`src/rtl/push_to_axis_mux_pkg.sv`:
```
// rtl/push_to_axis_mux_pkg.sv - shared sizing helpers for multi-channel stream blocks
// Purpose: constant functions used to size channel tags.
//   clog2(value)         : ceiling log2, 0 for value <= 1
//   chan_width(channels) : tag width, never narrower than one bit
package push_to_axis_mux_pkg;

  function automatic int clog2(input int value);
    int result;
    result = 0;
    while ((1 << result) < value) begin
      result = result + 1;
    end
    return result;
  endfunction

  // A single-channel block still carries a 1-bit tag so port widths stay legal.
  function automatic int chan_width(input int channels);
    return (channels > 1) ? clog2(channels) : 1;
  endfunction

endpackage

```
`src/rtl/push_to_axis_mux_if.sv`:
```
// rtl/push_to_axis_mux_if.sv - push inputs, status and output stream bundle
// Purpose: groups every non-clock signal of push_to_axis_mux.
//   idata/ienable          : per-channel push data and strobe
//   iafull                 : per-channel almost-full
//   overflow_clear         : clears overflow flags and drop counters
//   overflow/drops         : per-channel sticky flag and saturating drop count
//   odata/ochan/ovalid     : merged stream word, its source channel, valid
//   oready                 : stream ready from the consumer
// master = the mux itself, slave = the push sources plus stream consumer.
interface push_to_axis_mux_if
  import push_to_axis_mux_pkg::*;
#(
  parameter int DATA_WIDTH = 8,
  parameter int CHANNELS   = 2,
  parameter int DROP_WIDTH = 8,
  parameter int CHAN_WIDTH = chan_width(CHANNELS)
);
  logic [CHANNELS*DATA_WIDTH-1:0] idata;
  logic [CHANNELS-1:0]            ienable;
  logic [CHANNELS-1:0]            iafull;
  logic                           overflow_clear;
  logic [CHANNELS-1:0]            overflow;
  logic [CHANNELS*DROP_WIDTH-1:0] drops;
  logic [DATA_WIDTH-1:0]          odata;
  logic [CHAN_WIDTH-1:0]          ochan;
  logic                           ovalid;
  logic                           oready;

  modport master (
    input  idata, ienable, overflow_clear, oready,
    output iafull, overflow, drops, odata, ochan, ovalid
  );

  modport slave (
    output idata, ienable, overflow_clear, oready,
    input  iafull, overflow, drops, odata, ochan, ovalid
  );
endinterface

```
`src/rtl/push_to_axis_mux_push_fifo_chan.sv`:
```
// rtl/push_to_axis_mux_push_fifo_chan.sv - single-channel push FIFO with drop accounting
// Purpose: one channel of the mux. Pushes never stall; a push into a full FIFO
// is dropped unless the same cycle pops, in which case it is accepted.
//   clock/reset        : rising-edge clock, synchronous active-high reset
//   overflow_clear_i   : clears overflow_o and drops_o (a same-cycle drop wins)
//   push_i/data_i      : push strobe and data
//   pop_i              : remove head word (only asserted when not empty)
//   head_o/empty_o     : combinational head word, FIFO empty
//   afull_o            : registered almost-full, from the post-update count
//   overflow_o/drops_o : sticky overflow flag, saturating drop counter
module push_fifo_chan #(
  parameter int DATA_WIDTH  = 8,
  parameter int ADDR_WIDTH  = 4,
  parameter int AFULL_LIMIT = 2**(ADDR_WIDTH-1),
  parameter int DROP_WIDTH  = 8
) (
  input  logic                  clock,
  input  logic                  reset,
  input  logic                  overflow_clear_i,
  input  logic                  push_i,
  input  logic [DATA_WIDTH-1:0] data_i,
  input  logic                  pop_i,
  output logic [DATA_WIDTH-1:0] head_o,
  output logic                  empty_o,
  output logic                  afull_o,
  output logic                  overflow_o,
  output logic [DROP_WIDTH-1:0] drops_o
);
  localparam int DEPTH = 1 << ADDR_WIDTH;
  localparam logic [ADDR_WIDTH:0] DEPTH_C = (ADDR_WIDTH+1)'(DEPTH);
  localparam logic [ADDR_WIDTH:0] AFULL_C = (ADDR_WIDTH+1)'(AFULL_LIMIT);

  logic [DATA_WIDTH-1:0] mem_q [DEPTH];
  logic [ADDR_WIDTH-1:0] wr_ptr_q, rd_ptr_q;
  logic [ADDR_WIDTH:0]   count_q, count_d;
  logic                  afull_q, overflow_q, overflow_d;
  logic [DROP_WIDTH-1:0] drops_q, drops_d;
  logic                  accept_w, drop_w;

  always_comb begin
    // A pop in the same cycle frees the slot the push needs.
    accept_w   = push_i && ((count_q != DEPTH_C) || pop_i);
    drop_w     = push_i && !accept_w;
    count_d    = count_q + {{ADDR_WIDTH{1'b0}}, accept_w} - {{ADDR_WIDTH{1'b0}}, pop_i};
    overflow_d = overflow_q;
    drops_d    = drops_q;
    if (overflow_clear_i) begin
      overflow_d = 1'b0;
      drops_d    = '0;
    end
    if (drop_w) begin
      overflow_d = 1'b1;
      if (overflow_clear_i) begin
        drops_d = DROP_WIDTH'(1);
      end else if (drops_q != {DROP_WIDTH{1'b1}}) begin
        drops_d = drops_q + DROP_WIDTH'(1);
      end
    end
  end

  always_ff @(posedge clock) begin
    if (accept_w) begin
      mem_q[wr_ptr_q] <= data_i;
    end
  end

  always_ff @(posedge clock) begin
    if (reset) begin
      wr_ptr_q   <= '0;
      rd_ptr_q   <= '0;
      count_q    <= '0;
      afull_q    <= 1'b1;
      overflow_q <= 1'b0;
      drops_q    <= '0;
    end else begin
      if (accept_w) wr_ptr_q <= wr_ptr_q + ADDR_WIDTH'(1);
      if (pop_i)    rd_ptr_q <= rd_ptr_q + ADDR_WIDTH'(1);
      count_q    <= count_d;
      afull_q    <= (count_d >= AFULL_C);
      overflow_q <= overflow_d;
      drops_q    <= drops_d;
    end
  end

  assign head_o     = mem_q[rd_ptr_q];
  assign empty_o    = (count_q == '0);
  assign afull_o    = afull_q;
  assign overflow_o = overflow_q;
  assign drops_o    = drops_q;
endmodule

```
`src/rtl/push_to_axis_mux.sv`:
```
// rtl/push_to_axis_mux.sv - round-robin merge of per-channel push FIFOs into one tagged stream
// Purpose: CHANNELS push sources each fill a private FIFO; a round-robin
// arbiter pops one word per cycle into a registered stream with a channel tag.
//   clock/reset : rising-edge clock, synchronous active-high reset
//   bus         : push_to_axis_mux_if master (push inputs, status, stream)
module push_to_axis_mux
  import push_to_axis_mux_pkg::*;
#(
  parameter int DATA_WIDTH  = 8,
  parameter int ADDR_WIDTH  = 4,
  parameter int CHANNELS    = 2,
  parameter int AFULL_LIMIT = 2**(ADDR_WIDTH-1),
  parameter int DROP_WIDTH  = 8
) (
  input  logic               clock,
  input  logic               reset,
  push_to_axis_mux_if.master bus
);
  localparam int CHAN_WIDTH = chan_width(CHANNELS);

  logic [CHANNELS-1:0]            empty_w, pop_w, iafull_w, overflow_w;
  logic [CHANNELS*DROP_WIDTH-1:0] drops_w;
  logic [DATA_WIDTH-1:0]          head_w [CHANNELS];
  logic [DATA_WIDTH-1:0]          head_sel_w;
  logic [CHAN_WIDTH-1:0]          grant_w;
  logic                           any_w, load_w;

  logic [CHAN_WIDTH-1:0] ptr_q, ptr_d;
  logic [DATA_WIDTH-1:0] odata_q, odata_d;
  logic [CHAN_WIDTH-1:0] ochan_q, ochan_d;
  logic                  ovalid_q, ovalid_d;

  for (genvar c = 0; c < CHANNELS; c++) begin : g_chan
    push_fifo_chan #(
      .DATA_WIDTH (DATA_WIDTH),
      .ADDR_WIDTH (ADDR_WIDTH),
      .AFULL_LIMIT(AFULL_LIMIT),
      .DROP_WIDTH (DROP_WIDTH)
    ) u_chan (
      .clock           (clock),
      .reset           (reset),
      .overflow_clear_i(bus.overflow_clear),
      .push_i          (bus.ienable[c]),
      .data_i          (bus.idata[c*DATA_WIDTH +: DATA_WIDTH]),
      .pop_i           (pop_w[c]),
      .head_o          (head_w[c]),
      .empty_o         (empty_w[c]),
      .afull_o         (iafull_w[c]),
      .overflow_o      (overflow_w[c]),
      .drops_o         (drops_w[c*DROP_WIDTH +: DROP_WIDTH])
    );
  end

  // Round-robin search from ptr+1 upward with wrap: first try channels above
  // the last grant, then wrap around to channels at or below it.
  always_comb begin
    any_w      = 1'b0;
    grant_w    = '0;
    head_sel_w = '0;
    for (int c = 0; c < CHANNELS; c++) begin
      if (!any_w && !empty_w[c] && (c > int'(ptr_q))) begin
        any_w      = 1'b1;
        grant_w    = CHAN_WIDTH'(c);
        head_sel_w = head_w[c];
      end
    end
    for (int c = 0; c < CHANNELS; c++) begin
      if (!any_w && !empty_w[c] && (c <= int'(ptr_q))) begin
        any_w      = 1'b1;
        grant_w    = CHAN_WIDTH'(c);
        head_sel_w = head_w[c];
      end
    end
  end

  always_comb begin
    load_w   = (!ovalid_q || bus.oready) && any_w;
    ptr_d    = ptr_q;
    odata_d  = odata_q;
    ochan_d  = ochan_q;
    ovalid_d = ovalid_q;
    for (int c = 0; c < CHANNELS; c++) begin
      pop_w[c] = load_w && (grant_w == CHAN_WIDTH'(c));
    end
    if (load_w) begin
      ptr_d    = grant_w;
      odata_d  = head_sel_w;
      ochan_d  = grant_w;
      ovalid_d = 1'b1;
    end else if (bus.oready) begin
      ovalid_d = 1'b0;
    end
  end

  always_ff @(posedge clock) begin
    if (reset) begin
      ptr_q    <= CHAN_WIDTH'(CHANNELS-1);
      odata_q  <= '0;
      ochan_q  <= '0;
      ovalid_q <= 1'b0;
    end else begin
      ptr_q    <= ptr_d;
      odata_q  <= odata_d;
      ochan_q  <= ochan_d;
      ovalid_q <= ovalid_d;
    end
  end

  assign bus.iafull   = iafull_w;
  assign bus.overflow = overflow_w;
  assign bus.drops    = drops_w;
  assign bus.odata    = odata_q;
  assign bus.ochan    = ochan_q;
  assign bus.ovalid   = ovalid_q;
endmodule

```
`src/flat_wrapper.sv`:
```
// flat-port wrapper written by rule: the top's interface ports become plain ports
module push_to_axis_mux_flat import push_to_axis_mux_pkg::*;
#(
  parameter int DATA_WIDTH  = 8,
  parameter int ADDR_WIDTH  = 4,
  parameter int CHANNELS    = 2,
  parameter int AFULL_LIMIT = 2**(ADDR_WIDTH-1),
  parameter int DROP_WIDTH  = 8
)
  (clock, reset, bus_idata, bus_ienable, bus_overflow_clear, bus_oready, bus_iafull, bus_overflow, bus_drops, bus_odata, bus_ochan, bus_ovalid);
  push_to_axis_mux_if #(.DATA_WIDTH(DATA_WIDTH), .CHANNELS(CHANNELS), .DROP_WIDTH(DROP_WIDTH)) bus_i ();
  input  logic clock;
  input  logic reset;
  input wire logic [$bits(bus_i.idata)-1:0] bus_idata;
  input wire logic [$bits(bus_i.ienable)-1:0] bus_ienable;
  input wire logic [$bits(bus_i.overflow_clear)-1:0] bus_overflow_clear;
  input wire logic [$bits(bus_i.oready)-1:0] bus_oready;
  output wire logic [$bits(bus_i.iafull)-1:0] bus_iafull;
  output wire logic [$bits(bus_i.overflow)-1:0] bus_overflow;
  output wire logic [$bits(bus_i.drops)-1:0] bus_drops;
  output wire logic [$bits(bus_i.odata)-1:0] bus_odata;
  output wire logic [$bits(bus_i.ochan)-1:0] bus_ochan;
  output wire logic [$bits(bus_i.ovalid)-1:0] bus_ovalid;
  assign bus_i.idata = bus_idata;
  assign bus_i.ienable = bus_ienable;
  assign bus_i.overflow_clear = bus_overflow_clear;
  assign bus_i.oready = bus_oready;
  assign bus_iafull = bus_i.iafull;
  assign bus_overflow = bus_i.overflow;
  assign bus_drops = bus_i.drops;
  assign bus_odata = bus_i.odata;
  assign bus_ochan = bus_i.ochan;
  assign bus_ovalid = bus_i.ovalid;
  push_to_axis_mux #(.DATA_WIDTH(DATA_WIDTH), .ADDR_WIDTH(ADDR_WIDTH), .CHANNELS(CHANNELS), .AFULL_LIMIT(AFULL_LIMIT), .DROP_WIDTH(DROP_WIDTH)) u_core (.clock(clock), .reset(reset), .bus(bus_i));
endmodule
```
`config.mk`:
```
export PLATFORM = asap7
export DESIGN_NAME = push_to_axis_mux_flat
export DESIGN_NICKNAME = d
export VERILOG_FILES = /design/src/rtl/push_to_axis_mux_pkg.sv /design/src/rtl/push_to_axis_mux_if.sv /design/src/rtl/push_to_axis_mux_push_fifo_chan.sv /design/src/rtl/push_to_axis_mux.sv /design/src/flat_wrapper.sv
export SDC_FILE = /design/constraint.sdc
export NUM_CORES = 1
export LEC_CHECK = 0
export ABC_AREA = 0
export BUFFER_PORTS_ARGS = -buffer_cell BUFx2_ASAP7_75t_R
export CORE_MARGIN = 1.5
export CORE_UTILIZATION = 51
export CORNER = BC
export DETAILED_ROUTE_END_ITERATION = 16
export PLACE_DENSITY = 0.75
export SKIP_LAST_GASP = 1
export SLEW_MARGIN = 30
export SYNTH_ARGS = -nofsm -noshare
export SYNTH_HDL_FRONTEND = slang
export SYNTH_SLANG_ARGS = --single-unit
```
`constraint.sdc`:
```
# times in ps, capacitances in fF
create_clock -name clock -period 250 [get_ports clock]
set_input_delay 0 -clock clock [delete_from_list [all_inputs] [get_ports clock]]
set_output_delay 0 -clock clock [all_outputs]
set_load 1 [all_outputs]
```
# --- Word level (Yosys, flattened, before mapping) ---
# Memory sizes are Yosys's and may differ from the RTL's. A register that Yosys moved wholly into a read port is not among the register bits.
# Cells that the tools add are included.
op_classes:
  n_reduce_logical: 26
  eq_ne: 4
  n_lt_le_gt_ge: 4
  n_mux: 29
  n_addsub: 10
  bitwise: 1
op_table:
  columns: ["op", "count"]
  rows:
  - ["2-to-1 mux 8 bit", 11]
  - ["adder 4 x 1 -> 4 bit, second input constant", 4]
  - ["adder 8 x 1 -> 8 bit, second input constant", 2]
  - ["2-to-1 mux 4 bit", 4]
  - ["!= test 8 bit, second input constant", 2]
  - ["2-to-1 mux 1 bit", 14]
  - ["logical AND 1 bit", 11]
  - ["adder 5 x 1 -> 5 bit", 2]
  - ["greater-or-equal comparator 5 x 4 -> 1 bit, second input constant", 2]
  - ["zero test 5 bit", 2]
  - ["!= test 5 bit, second input constant", 2]
  - ["subtractor 5 x 1 -> 5 bit", 2]
  - ["zero test 1 bit", 7]
  - ["nonzero test 2 bit", 3]
  - ["logical OR 1 bit", 3]
  - ["greater-than comparator 1 bit, first input constant", 1]
  - ["less-or-equal comparator 1 bit, first input constant", 1]
  - ["inverter 1 bit", 1]
totals:
  n_memories: 2
  mem_bits_rw: 256
  wordCells: 92
  input_bits: 22
  output_inout_bits: 30
  regBits: 57
memory_table:
  columns: ["memory", "words", "word_bits", "read_ports", "rd_ports_with_merged_regs", "wr", "line_no", "text"]
  rows:
  - ["u_core.g_chan[0].u_chan.mem_q", 16, 8, 1, 1, 1, "push_to_axis_mux_push_fifo_chan.sv:33", "logic [DATA_WIDTH-1:0] mem_q [DEPTH];"]
  - ["u_core.g_chan[1].u_chan.mem_q", 16, 8, 1, 1, 1, "push_to_axis_mux_push_fifo_chan.sv:33", null]

# --- Depth between registers and ports, before layout ---
# Gate-level depths: netlist (run 1).
logic_depth:
  word_depth: 18
  depth_mapped: 11
  ltp_nobuf: 10

# --- Hierarchy ---
# A second synthesis (run 1) with hierarchy kept.
unflattened:
  cells_unflattened: 1772
  area_unflattened_um2: 223.409
by_module_without_submodules:
  columns: ["module", "cells_per_inst", "n_inst", "seq_area_each_um2", "area_each_um2"]
  rows:
  - ["push_fifo_chan (u_core.g_chan[1].u_chan)", 850, 1, 45.198, 107.469]
  - ["push_fifo_chan (u_core.g_chan[0].u_chan)", 841, 1, 45.198, 106.624]
  - ["push_to_axis_mux", 81, 1, 3.208, 9.317]

# --- Worst setup path after synthesis (run 1) ---
# No wires, ideal clock.
synth_path:
  path_type: "reg-to-reg"
  from: "register u_core.g_chan[0].u_chan.count_q[1]"
  to: "register u_core.g_chan[1].u_chan.afull_q"
  path_buffers: 1
  path_stages_with_launch: 12
  arrival_time_ps: 271.2
  setup_ps: 14.2
  required_ps: 235.8
  path_slack_ps: -35.3
  period_less_slack_ps: 285.3
  path_cell_list: "DFFHQNx1 AND5x1 AO21x1 BUFx2 OR3x1 AO21x1 FAx1 INVx1 OR4x1 OA21x2 XNOR2x2 NAND3x1"
synth_between:
  elab_chain_len: 15
  elab_cells_between_ends: 17
  cone_classes: "2 x add/sub; 1 x order compare; 4 x mux; 10 x reduce/logical"
synth_lines:
  columns: ["item", "line_no", "text"]
  rows:
  - ["start, declared", "push_to_axis_mux_push_fifo_chan.sv:35", "logic [ADDR_WIDTH:0] count_q, count_d;"]
  - ["start signal, assigned", "push_to_axis_mux_push_fifo_chan.sv:78", "count_q <= count_d;"]
  - ["zero test 5 bit (*)", "push_to_axis_mux_push_fifo_chan.sv:86", "assign empty_o = (count_q == '0);"]
  - ["zero test 1 bit (*)", null, null]
  - ["logical AND 1 bit (*)", "push_to_axis_mux.sv:68", "if (!any_w && !empty_w[c] && (c <= int'(ptr_q))) begin"]
  - ["2-to-1 mux 1 bit", "push_to_axis_mux.sv:68", null]
  - ["zero test 1 bit", "push_to_axis_mux.sv:68", null]
  - ["logical AND 1 bit (2 in series)", "push_to_axis_mux.sv:68", null]
  - ["2-to-1 mux 1 bit", "push_to_axis_mux.sv:68", null]
  - ["logical AND 1 bit", "push_to_axis_mux.sv:77", "load_w = (!ovalid_q || bus.oready) && any_w;"]
  - ["logical AND 1 bit (*)", "push_to_axis_mux.sv:83", "pop_w[c] = load_w && (grant_w == CHAN_WIDTH'(c));"]
  - ["logical OR 1 bit", "push_to_axis_mux_push_fifo_chan.sv:42", "accept_w = push_i && ((count_q != DEPTH_C) || pop_i);"]
  - ["logical AND 1 bit", "push_to_axis_mux_push_fifo_chan.sv:42", null]
  - ["adder 5 x 1 -> 5 bit", "push_to_axis_mux_push_fifo_chan.sv:44", "count_d = count_q + {{ADDR_WIDTH{1'b0}}, accept_w} - {{ADDR_WIDTH{1'b0}}, pop_i};"]
  - ["subtractor 5 x 1 -> 5 bit (*)", "push_to_axis_mux_push_fifo_chan.sv:44", null]
  - ["greater-or-equal comparator 5 x 4 -> 1 bit (*)", "push_to_axis_mux_push_fifo_chan.sv:79", "afull_q <= (count_d >= AFULL_C);"]
  - ["end signal, assigned", "push_to_axis_mux_push_fifo_chan.sv:79", null]
  - ["end, declared", "push_to_axis_mux_push_fifo_chan.sv:36", "logic afull_q, overflow_q, overflow_d;"]
# Mark *: on every way between the ends. The rest lies on a longest branch, timed or not.
# A chain may end at the register's enable or synchronous reset.

# --- Worst setup path in the final report (run 1) ---
layout_path:
  from: "register u_core.g_chan[0].u_chan.count_q[3]"
  to: "register u_core.g_chan[0].u_chan.count_q[2]"
layout_between:
  elab_chain_len: 14
  elab_cells_between_ends: 18
  cone_classes: "2 x add/sub; 1 x eq/ne; 4 x mux; 1 x bitwise; 10 x reduce/logical"
layout_lines:
  columns: ["item", "line_no"]
  rows:
  - ["zero test 5 bit", "push_to_axis_mux_push_fifo_chan.sv:86"]
  - ["zero test 1 bit", null]
  - ["logical AND 1 bit", "push_to_axis_mux.sv:68"]
  - ["2-to-1 mux 1 bit", "push_to_axis_mux.sv:68"]
  - ["zero test 1 bit", "push_to_axis_mux.sv:68"]
  - ["logical AND 1 bit (2 in series)", "push_to_axis_mux.sv:68"]
  - ["2-to-1 mux 1 bit", "push_to_axis_mux.sv:68"]
  - ["logical AND 1 bit / inverter 1 bit (equally long branches)", "push_to_axis_mux.sv:77, push_to_axis_mux.sv:83"]
  - ["logical AND 1 bit", "push_to_axis_mux.sv:83"]
  - ["logical OR 1 bit", "push_to_axis_mux_push_fifo_chan.sv:42"]
  - ["logical AND 1 bit", "push_to_axis_mux_push_fifo_chan.sv:42"]
  - ["adder 5 x 1 -> 5 bit", "push_to_axis_mux_push_fifo_chan.sv:44"]
  - ["subtractor 5 x 1 -> 5 bit (*)", "push_to_axis_mux_push_fifo_chan.sv:44"]
# Marks and branches as above.

==> results of run 1 <==
==> layer usage <==
layer,up-vias,GRT usage (%)
M1,5986,-
M2,8116,20.95
M3,659,18.62
M4,108,2.111
M5,0,1.835
M6,0,0
M7,-,0
==> stage by stage <==
| stage | instances | utilization [%] | setup TNS [ps] | area [um2] |
|---|---|---|---|---|
| detailed placement | 1863 | 53.24 | -23.55 | 225.4 |
| global placement | 1863 | 53.24 | -6.965 | 225.4 |
| CTS | 2026 | 57.39 | -11.00 | 242.9 |
| global route | 2029 | 57.46 | -234.6 | 243.2 |
| floorplan | 1716 | - | -97.82 | 218.5 |
| finish | 2029 | 57.46 | -24.02 | 243.2 |
==> how the worst max path moves through the flow <==
stage / startpoint / slack (ps) / end
after floorplan: u_core.g_chan[1].u_chan.count_q[1]$_SDFF_PP0_ / -23 / u_core.g_chan[0].u_chan.afull_o$_SDFF_PP1_
after global placement: u_core.g_chan[0].u_chan.count_q[2]$_SDFF_PP0_ / -3 / u_core.g_chan[0].u_chan.count_q[2]$_SDFF_PP0_
after detailed placement: u_core.g_chan[1].u_chan.count_q[4]$_SDFF_PP0_ / -7 / u_core.g_chan[0].u_chan.count_q[2]$_SDFF_PP0_
after CTS: u_core.g_chan[0].u_chan.count_q[3]$_SDFF_PP0_ / -6 / u_core.g_chan[0].u_chan.count_q[2]$_SDFF_PP0_
after global routing: u_core.g_chan[0].u_chan.count_q[3]$_SDFF_PP0_ / -12 / u_core.g_chan[0].u_chan.count_q[2]$_SDFF_PP0_
final: u_core.g_chan[0].u_chan.count_q[3]$_SDFF_PP0_ / -6 / u_core.g_chan[0].u_chan.count_q[2]$_SDFF_PP0_
==> state kept, by name (all words and copies together) (netlist names), named ones only <==
register,count
u_core.g_chan.u_chan.drops_o,16
u_core.g_chan.u_chan.overflow_o,2
u_core.bus.odata,8
u_core.g_chan.u_chan.wr_ptr_q,8
u_core.g_chan.u_chan.mem_q,256
u_core.bus.ochan,1
u_core.bus.ovalid,1
u_core.g_chan.u_chan.count_q,10
u_core.ptr_q,1
u_core.g_chan.u_chan.rd_ptr_q,8
u_core.g_chan.u_chan.afull_o,2
==> synth_stat cells (2+ instances only) <==
| cell | n | area (um2) |
|---|---|---|
| INVx1 | 186 | 8.136 |
| OA33x2 | 6 | 0.8748 |
| NAND2x1 | 212 | 18.55 |
| BUFx4f | 4 | 0.4666 |
| OR5x1 | 17 | 1.983 |
| OA211x2 | 133 | 15.51 |
| BUFx6f | 3 | 0.4374 |
| FAx1 | 2 | 0.4082 |
| NOR3x1 | 2 | 0.3208 |
| AOI21x1 | 5 | 0.5832 |
| OA21x2 | 83 | 8.471 |
| AO21x2 | 4 | 0.4082 |
| AND5x1 | 2 | 0.2333 |
| NOR2x1 | 207 | 18.11 |
| BUFx3 | 32 | 2.799 |
| XNOR2x2 | 15 | 2.406 |
| AND3x1 | 37 | 3.237 |
| OR3x1 | 28 | 2.449 |
| OR4x1 | 28 | 2.858 |
| OR2x2 | 6 | 0.5249 |
| AND2x2 | 24 | 2.100 |
| DFFHQNx1 | 321 | 93.60 |
| AO21x1 | 191 | 16.71 |
| XOR2x2 | 5 | 0.8019 |
| NAND3x1 | 3 | 0.4811 |
| AND5x2 | 7 | 2.041 |
| OAI21x1 | 14 | 1.633 |
| BUFx2 | 102 | 7.436 |
| AO32x1 | 9 | 1.050 |
| AND4x1 | 21 | 2.143 |
==> layout make-up <==
class                      count  area, um2  share of cell area, %
inverter                     186      8.136                  3.345
sequential                   321      93.71                  38.52
clock inverter                 2     0.1458                0.05994
clock buffer                  65      10.35                  4.256
timing repair buffer         235      21.23                  8.727
tap                          152      4.432                  1.822
multi-input combinational   1068      105.2                  43.27
==> placed cells by master (no fill, tap or decap), types with 5 or more instances in the layout <==
cell type,synthesis,routed
AND4x1,21,21
AND5x2,7,8
BUFx12,0,6
OA21x2,83,84
AO21x2,4,5
BUFx3,32,51
OR3x1,28,28
NOR2x1,207,207
INVx1,186,186
BUFx6f,3,36
XNOR2x2,15,15
BUFx4,0,5
OAI21x1,14,14
OR4x1,28,28
BUFx2,102,157
OA211x2,133,133
OR2x2,6,6
AO21x1,191,190
NAND2x1,212,212
AOI21x1,5,5
AND3x1,37,37
AO32x1,9,9
DFFHQNx2,0,5
DFFHQNx1,321,315
BUFx4f,4,7
OR5x1,17,17
AND2x2,24,24
BUFx8,0,34
OA33x2,6,6
XOR2x2,5,5
==> power breakdown <==
group	internal, mW	switching [mW]	total [mW]
sequential	2.61	0.305	2.92
clock	1.05	0.711	1.76
combinational	1.33	1.10	2.44
==> kinds of logic (layout without fill, tap and decap cells) <==
kind of cell,count (synthesis),count (layout)
AO/OA/AOI/OAI,451,452
XOR/XNOR,20,20
adder cells (fa/ha/maj),2,2
buffers and inverters,328,488
flip-flops,321,321
AND/OR/NAND/NOR,594,594
==> worst min-delay path, delay by kind of cell <==
family / cells / cell delay (ps)
buf+inv: 5 / 70
compound gates: 1 / 20
==> repair_timing <==
item | in CTS | in global routing
hold buffers | 95 | 0
cloned | 0 | 1
resized for setup | 1 | 0
hold endpoints to repair | 301 | 0
pin swaps | 7 | 2
setup endpoints to repair | 20 | 76
setup buffers | 1 | 2
==> impl_metrics.env, run 1 <==
export IMPL_clock_latency_ps=76
export IMPL_vias_per_cell=7.328
export IMPL_grt_first_pass_wirelength_mm=6.655
export IMPL_maxCapViolCount=0
export IMPL_drt_iter0_drc=402
export IMPL_clk_pin_slew_ps=12
export IMPL_synthesis_instances=1716
export IMPL_routed_wl_mm=4.247
export IMPL_die_y_um=23.68
export IMPL_violations="negative setup slack"
export IMPL_cp_cell_sequence="NAND3x1, OAI22x1, OA211x2, AOI21x1, NOR2x1, FAx1, BUFx3, XNOR2x2, XNOR2x2, AND2x2"
export IMPL_drt_pass1_iter_count=4
export IMPL_ys_ff_latch=321
export IMPL_synthSimpleGateAreaFrac_pct=25.23
export IMPL_critPathBufInv=1
export IMPL_hold_depth=6
export IMPL_grt_pass1_vias=13549
export IMPL_crit_fanout=5
export IMPL_synthArstFlopShare_pct=0
export IMPL_wire_per_inst_um=2.093
export IMPL_relSlewSlack_pct=65.04
export IMPL_worst_path_stages=10
export IMPL_yosysUniqueCellTypes=37
export IMPL_top_layer_used="M5"
export IMPL_num_rows=76
export IMPL_grt_total_usage_pct=8.972
export IMPL_cp_required_ps=318
export IMPL_hold_viol_final=0
export IMPL_clock_path_buffers=3
export IMPL_syn_num_nets=1740
export IMPL_p_leak_nw=162.2
export IMPL_reg2reg_slack_ps=-6
export IMPL_endpoint_kind="register"
export IMPL_powerDensity_mw_per_mm2=29260
export IMPL_wl_m2_mm=1.695
export IMPL_wl_m4_um=355
export IMPL_r2r_start="u_core.g_chan[0].u_chan.count_q[3]$_SDFF_PP0_"
export IMPL_r2r_cells=10
export IMPL_critPathMaxStageDelay_ps=45
export IMPL_io_pins=52
export IMPL_core_area_um2=423.3
export IMPL_nFillCells=2056
export IMPL_layout_drive_gt1_share_pct=31.81
export IMPL_dp_hpwl_mm=2.757
export IMPL_synthAdderAreaFrac_pct=0.1872
export IMPL_drtAntennaViolNets=0
export IMPL_synth_compound_area_share_pct=21.23
export IMPL_syn_to_final_growth_pct=11.53
export IMPL_synthesis_area_um2=218.1
export IMPL_vdd_drop_max_mv=11.43
export IMPL_rr_endpoint="u_core.g_chan[0].u_chan.count_q[2]$_SDFF_PP0_"
export IMPL_tritoncts="built"
export IMPL_cp_start_kind="register"
export IMPL_run_status="complete, but fails checks"
export IMPL_timing_final_max_slew_violations=0
export IMPL_cp_slowest_cell="DFFHQNx1"
export IMPL_remaining_drc_errors=0
export IMPL_max_freq_mhz=3902
export IMPL_ys_seq_area_share_pct=42.92
export IMPL_cp_arrival_ps=324
export IMPL_die_w_um=23.68
export IMPL_worstHoldStart="bus_idata[3]"
export IMPL_grt_setup_unrepaired="yes"
export IMPL_preCtsSetupSlack_ps=-7.206
export IMPL_yosys_warnings=1
export IMPL_synth_ff_type="DFFHQNx1"
export IMPL_start_util_pct=51.52
export IMPL_gp_congestion=0.5485
export IMPL_routed_via_count=14869
export IMPL_avgSynthCellArea_um2=0.1271
export IMPL_die_area_um2=560.7
export IMPL_setup_ws_ps=-6.289
export IMPL_root_buffer="BUFx4"
export IMPL_cp_top_family="compound AO/OA/AOI/OAI gates"
export IMPL_fin_total_pwr_mw=7.116
export IMPL_grt_start_max_net_pins=67
export IMPL_cp_common_cell="XNOR2x2"
export IMPL_cts_buffers=38
export IMPL_htree_levels=2
export IMPL_setup_violations=15
export IMPL_synth_comb_area_leader="simple AND/OR/NAND/NOR gates"
export IMPL_whs_ps=4.219
export IMPL_numPortBuffers=51
export IMPL_synth_xor_area_share_pct=1.471
export IMPL_hp_class="in2reg"
export IMPL_skew_ps=5.994
export IMPL_period_needed_ps=256.3
export IMPL_min_to="u_core.g_chan[0].u_chan.mem_q[7][3]$_DFFE_PP_"
export IMPL_num_antenna_cells=0
export IMPL_tightestPinTransition_ps=111.9
export IMPL_period_share_pct=102.5
export IMPL_grt_ovfl_total=0
export IMPL_worstSetupPathType="reg2reg"
export IMPL_clock_sinks=321
export IMPL_wl_m3_mm=2.090
export IMPL_finalNetCount=1874
(Power assumes the default switching activity.)
==> run 2: changes to the inputs <==
CTS_BUF_LIST = BUFx4_ASAP7_75t_R   (was not set)
==> run 2 against run 1 <==
Compared with the run above: register-to-register slack about the same; the run still ends with negative setup slack unresolved; critical path depth unchanged; via count grew 0.56%; highest routed layer unchanged; worst setup slack improved by 0.90 ps; sequential share of layout area grew 0.11 points.
==> impl_metrics.env, run 2 (synthesis gave the netlist of run 1 again) <==
export IMPL_grt_total_usage_pct=9.028
export IMPL_drt_pass1_iter_count=4
export IMPL_critPathBufInv=1
export IMPL_worstSetupPathType="reg2reg"
export IMPL_gp_congestion=0.5485
export IMPL_die_w_um=23.68
export IMPL_layout_drive_gt1_share_pct=33.02
export IMPL_maxCapViolCount=0
export IMPL_cp_top_family="compound AO/OA/AOI/OAI gates"
export IMPL_r2r_start="u_core.g_chan[1].u_chan.count_q[2]$_SDFF_PP0_"
export IMPL_numPortBuffers=51
export IMPL_vias_per_cell=7.248
export IMPL_endpoint_kind="register"
export IMPL_whs_ps=4.595
export IMPL_num_antenna_cells=0
export IMPL_cts_buffers=54
export IMPL_start_util_pct=51.52
export IMPL_grt_first_pass_wirelength_mm=6.696
export IMPL_dp_hpwl_mm=2.757
export IMPL_die_area_um2=560.7
export IMPL_post_dp_cell_area_um2=225.4
export IMPL_cp_cell_sequence="AND5x2, AO21x2, OA211x2, AOI21x1, NOR2x1, FAx1, BUFx3, XNOR2x2, XNOR2x2, AND2x2"
export IMPL_powerDensity_mw_per_mm2=28340
export IMPL_tightestPinTransition_ps=129.0
export IMPL_dpl_cell_count=1863
export IMPL_cp_required_ps=320
export IMPL_period_share_pct=102.2
export IMPL_grt_setup_unrepaired="yes"
export IMPL_finalNetCount=1900
export IMPL_io_pins=52
export IMPL_grt_pass1_vias=13674
export IMPL_num_rows=76
export IMPL_timing_final_max_slew_violations=0
export IMPL_max_freq_mhz=3916
export IMPL_p_leak_nw=160.3
export IMPL_htree_levels=2
export IMPL_die_y_um=23.68
export IMPL_layout_common_cells="DFFHQNx1 (315), NAND2x1 (212), NOR2x1 (207), AO21x1 (190), INVx1 (186)"
export IMPL_setup_tns_final_ps=-16.48
export IMPL_cp_slowest_cell="DFFHQNx2"
export IMPL_critPathMaxStageDelay_ps=43
export IMPL_drt_iter0_drc=439
export IMPL_largest_register_ffs=256
export IMPL_skew_ps=5.853
export IMPL_vdd_drop_max_mv=9.007
export IMPL_wire_per_inst_um=2.078
export IMPL_hp_class="in2reg"
export IMPL_tritoncts="built"
export IMPL_cp_arrival_ps=325
export IMPL_crit_fanout=6
export IMPL_routed_via_count=14953
export IMPL_critPathLaunch="u_core.g_chan[1].u_chan.count_q[2]$_SDFF_PP0_"
export IMPL_clock_latency_ps=79
export IMPL_cp_start_kind="register"
export IMPL_fin_total_pwr_mw=6.873
export IMPL_root_buffer="BUFx4"
export IMPL_setup_ws_ps=-5.385
export IMPL_grt_start_max_net_pins=67
export IMPL_worstHoldStart="bus_idata[8]"
export IMPL_relSlewSlack_pct=59.69
export IMPL_drtAntennaViolNets=0
export IMPL_remaining_drc_errors=0
export IMPL_clk_pin_slew_ps=13
export IMPL_final_common_cell="DFFHQNx1"
export IMPL_fin_cells=2063
export IMPL_setup_violations=11
export IMPL_core_area_um2=423.3
export IMPL_clock_path_buffers=3
export IMPL_violations="negative setup slack"
export IMPL_hold_viol_final=0
export IMPL_syn_to_final_growth_pct=11.20
export IMPL_top_register="u_core.g_chan.u_chan.mem_q"
export IMPL_preCtsSetupSlack_ps=-7.206
export IMPL_cp_common_cell="XNOR2x2"
export IMPL_run_status="complete, but fails checks"
export IMPL_grt_ovfl_total=0
export IMPL_clock_sinks=321
export IMPL_final_cell_area_um2=242.5
export IMPL_period_needed_ps=255.4
export IMPL_fin_util_pct=57.30
export IMPL_routed_wl_mm=4.287
==> run 2: layout make-up <==
cell class | count | area (um2)
multi-input cells | 1069 | 105.3
clock inverters | 9 | 0.6269
flip-flops and latches | 321 | 93.71
repair buffers | 244 | 21.91
inverters | 186 | 8.136
clock buffers | 82 | 8.369
fillers | 2068 | 180.8
well taps | 152 | 4.432
==> run 2: repair_timing <==
item                       4_1_cts  5_1_grt
setup buffers                    1        4
pin swaps                        3        5
gates cloned                     0        2
hold endpoints to repair       308       14
hold buffers                    97        5
setup endpoints to repair       26       69
gates resized for setup          1        0
==> run 2: worst paths after layout <==
path / to / slack, ps / cells after the start
max: u_core.g_chan[0].u_chan.count_q[2]$_SDFF_PP0_ / -5 / 10
min: u_core.g_chan[1].u_chan.mem_q[5][0]$_DFFE_PP_ / 5 / 6
max reg2reg: u_core.g_chan[0].u_chan.count_q[2]$_SDFF_PP0_ / -5 / 10
min reg2reg: u_core.g_chan[1].u_chan.mem_q[9][2]$_DFFE_PP_ / 35 / 1
==> run 2: routing by layer <==
metal  up-vias  global-route usage, %  wire, um
M7           -                      0         0
M6           0                      0         0
M5           0                  1.892       110
M4         117                  2.318       349
M3         640                  18.66      2119
M2        8149                  20.95      1707
M1        6047                      -         -
==> run 2: where the power goes <==
group / internal (mW) / switching, mW
logic: 1.35 / 1.11
clock network: 0.787 / 0.718
registers: 2.61 / 0.304
==> run 2: worst min-delay path, stage by stage <==
cell and delay [ps]:
BUFx2 10, BUFx2 12, BUFx2 12, BUFx2 12, BUFx2 24, OA21x2 21
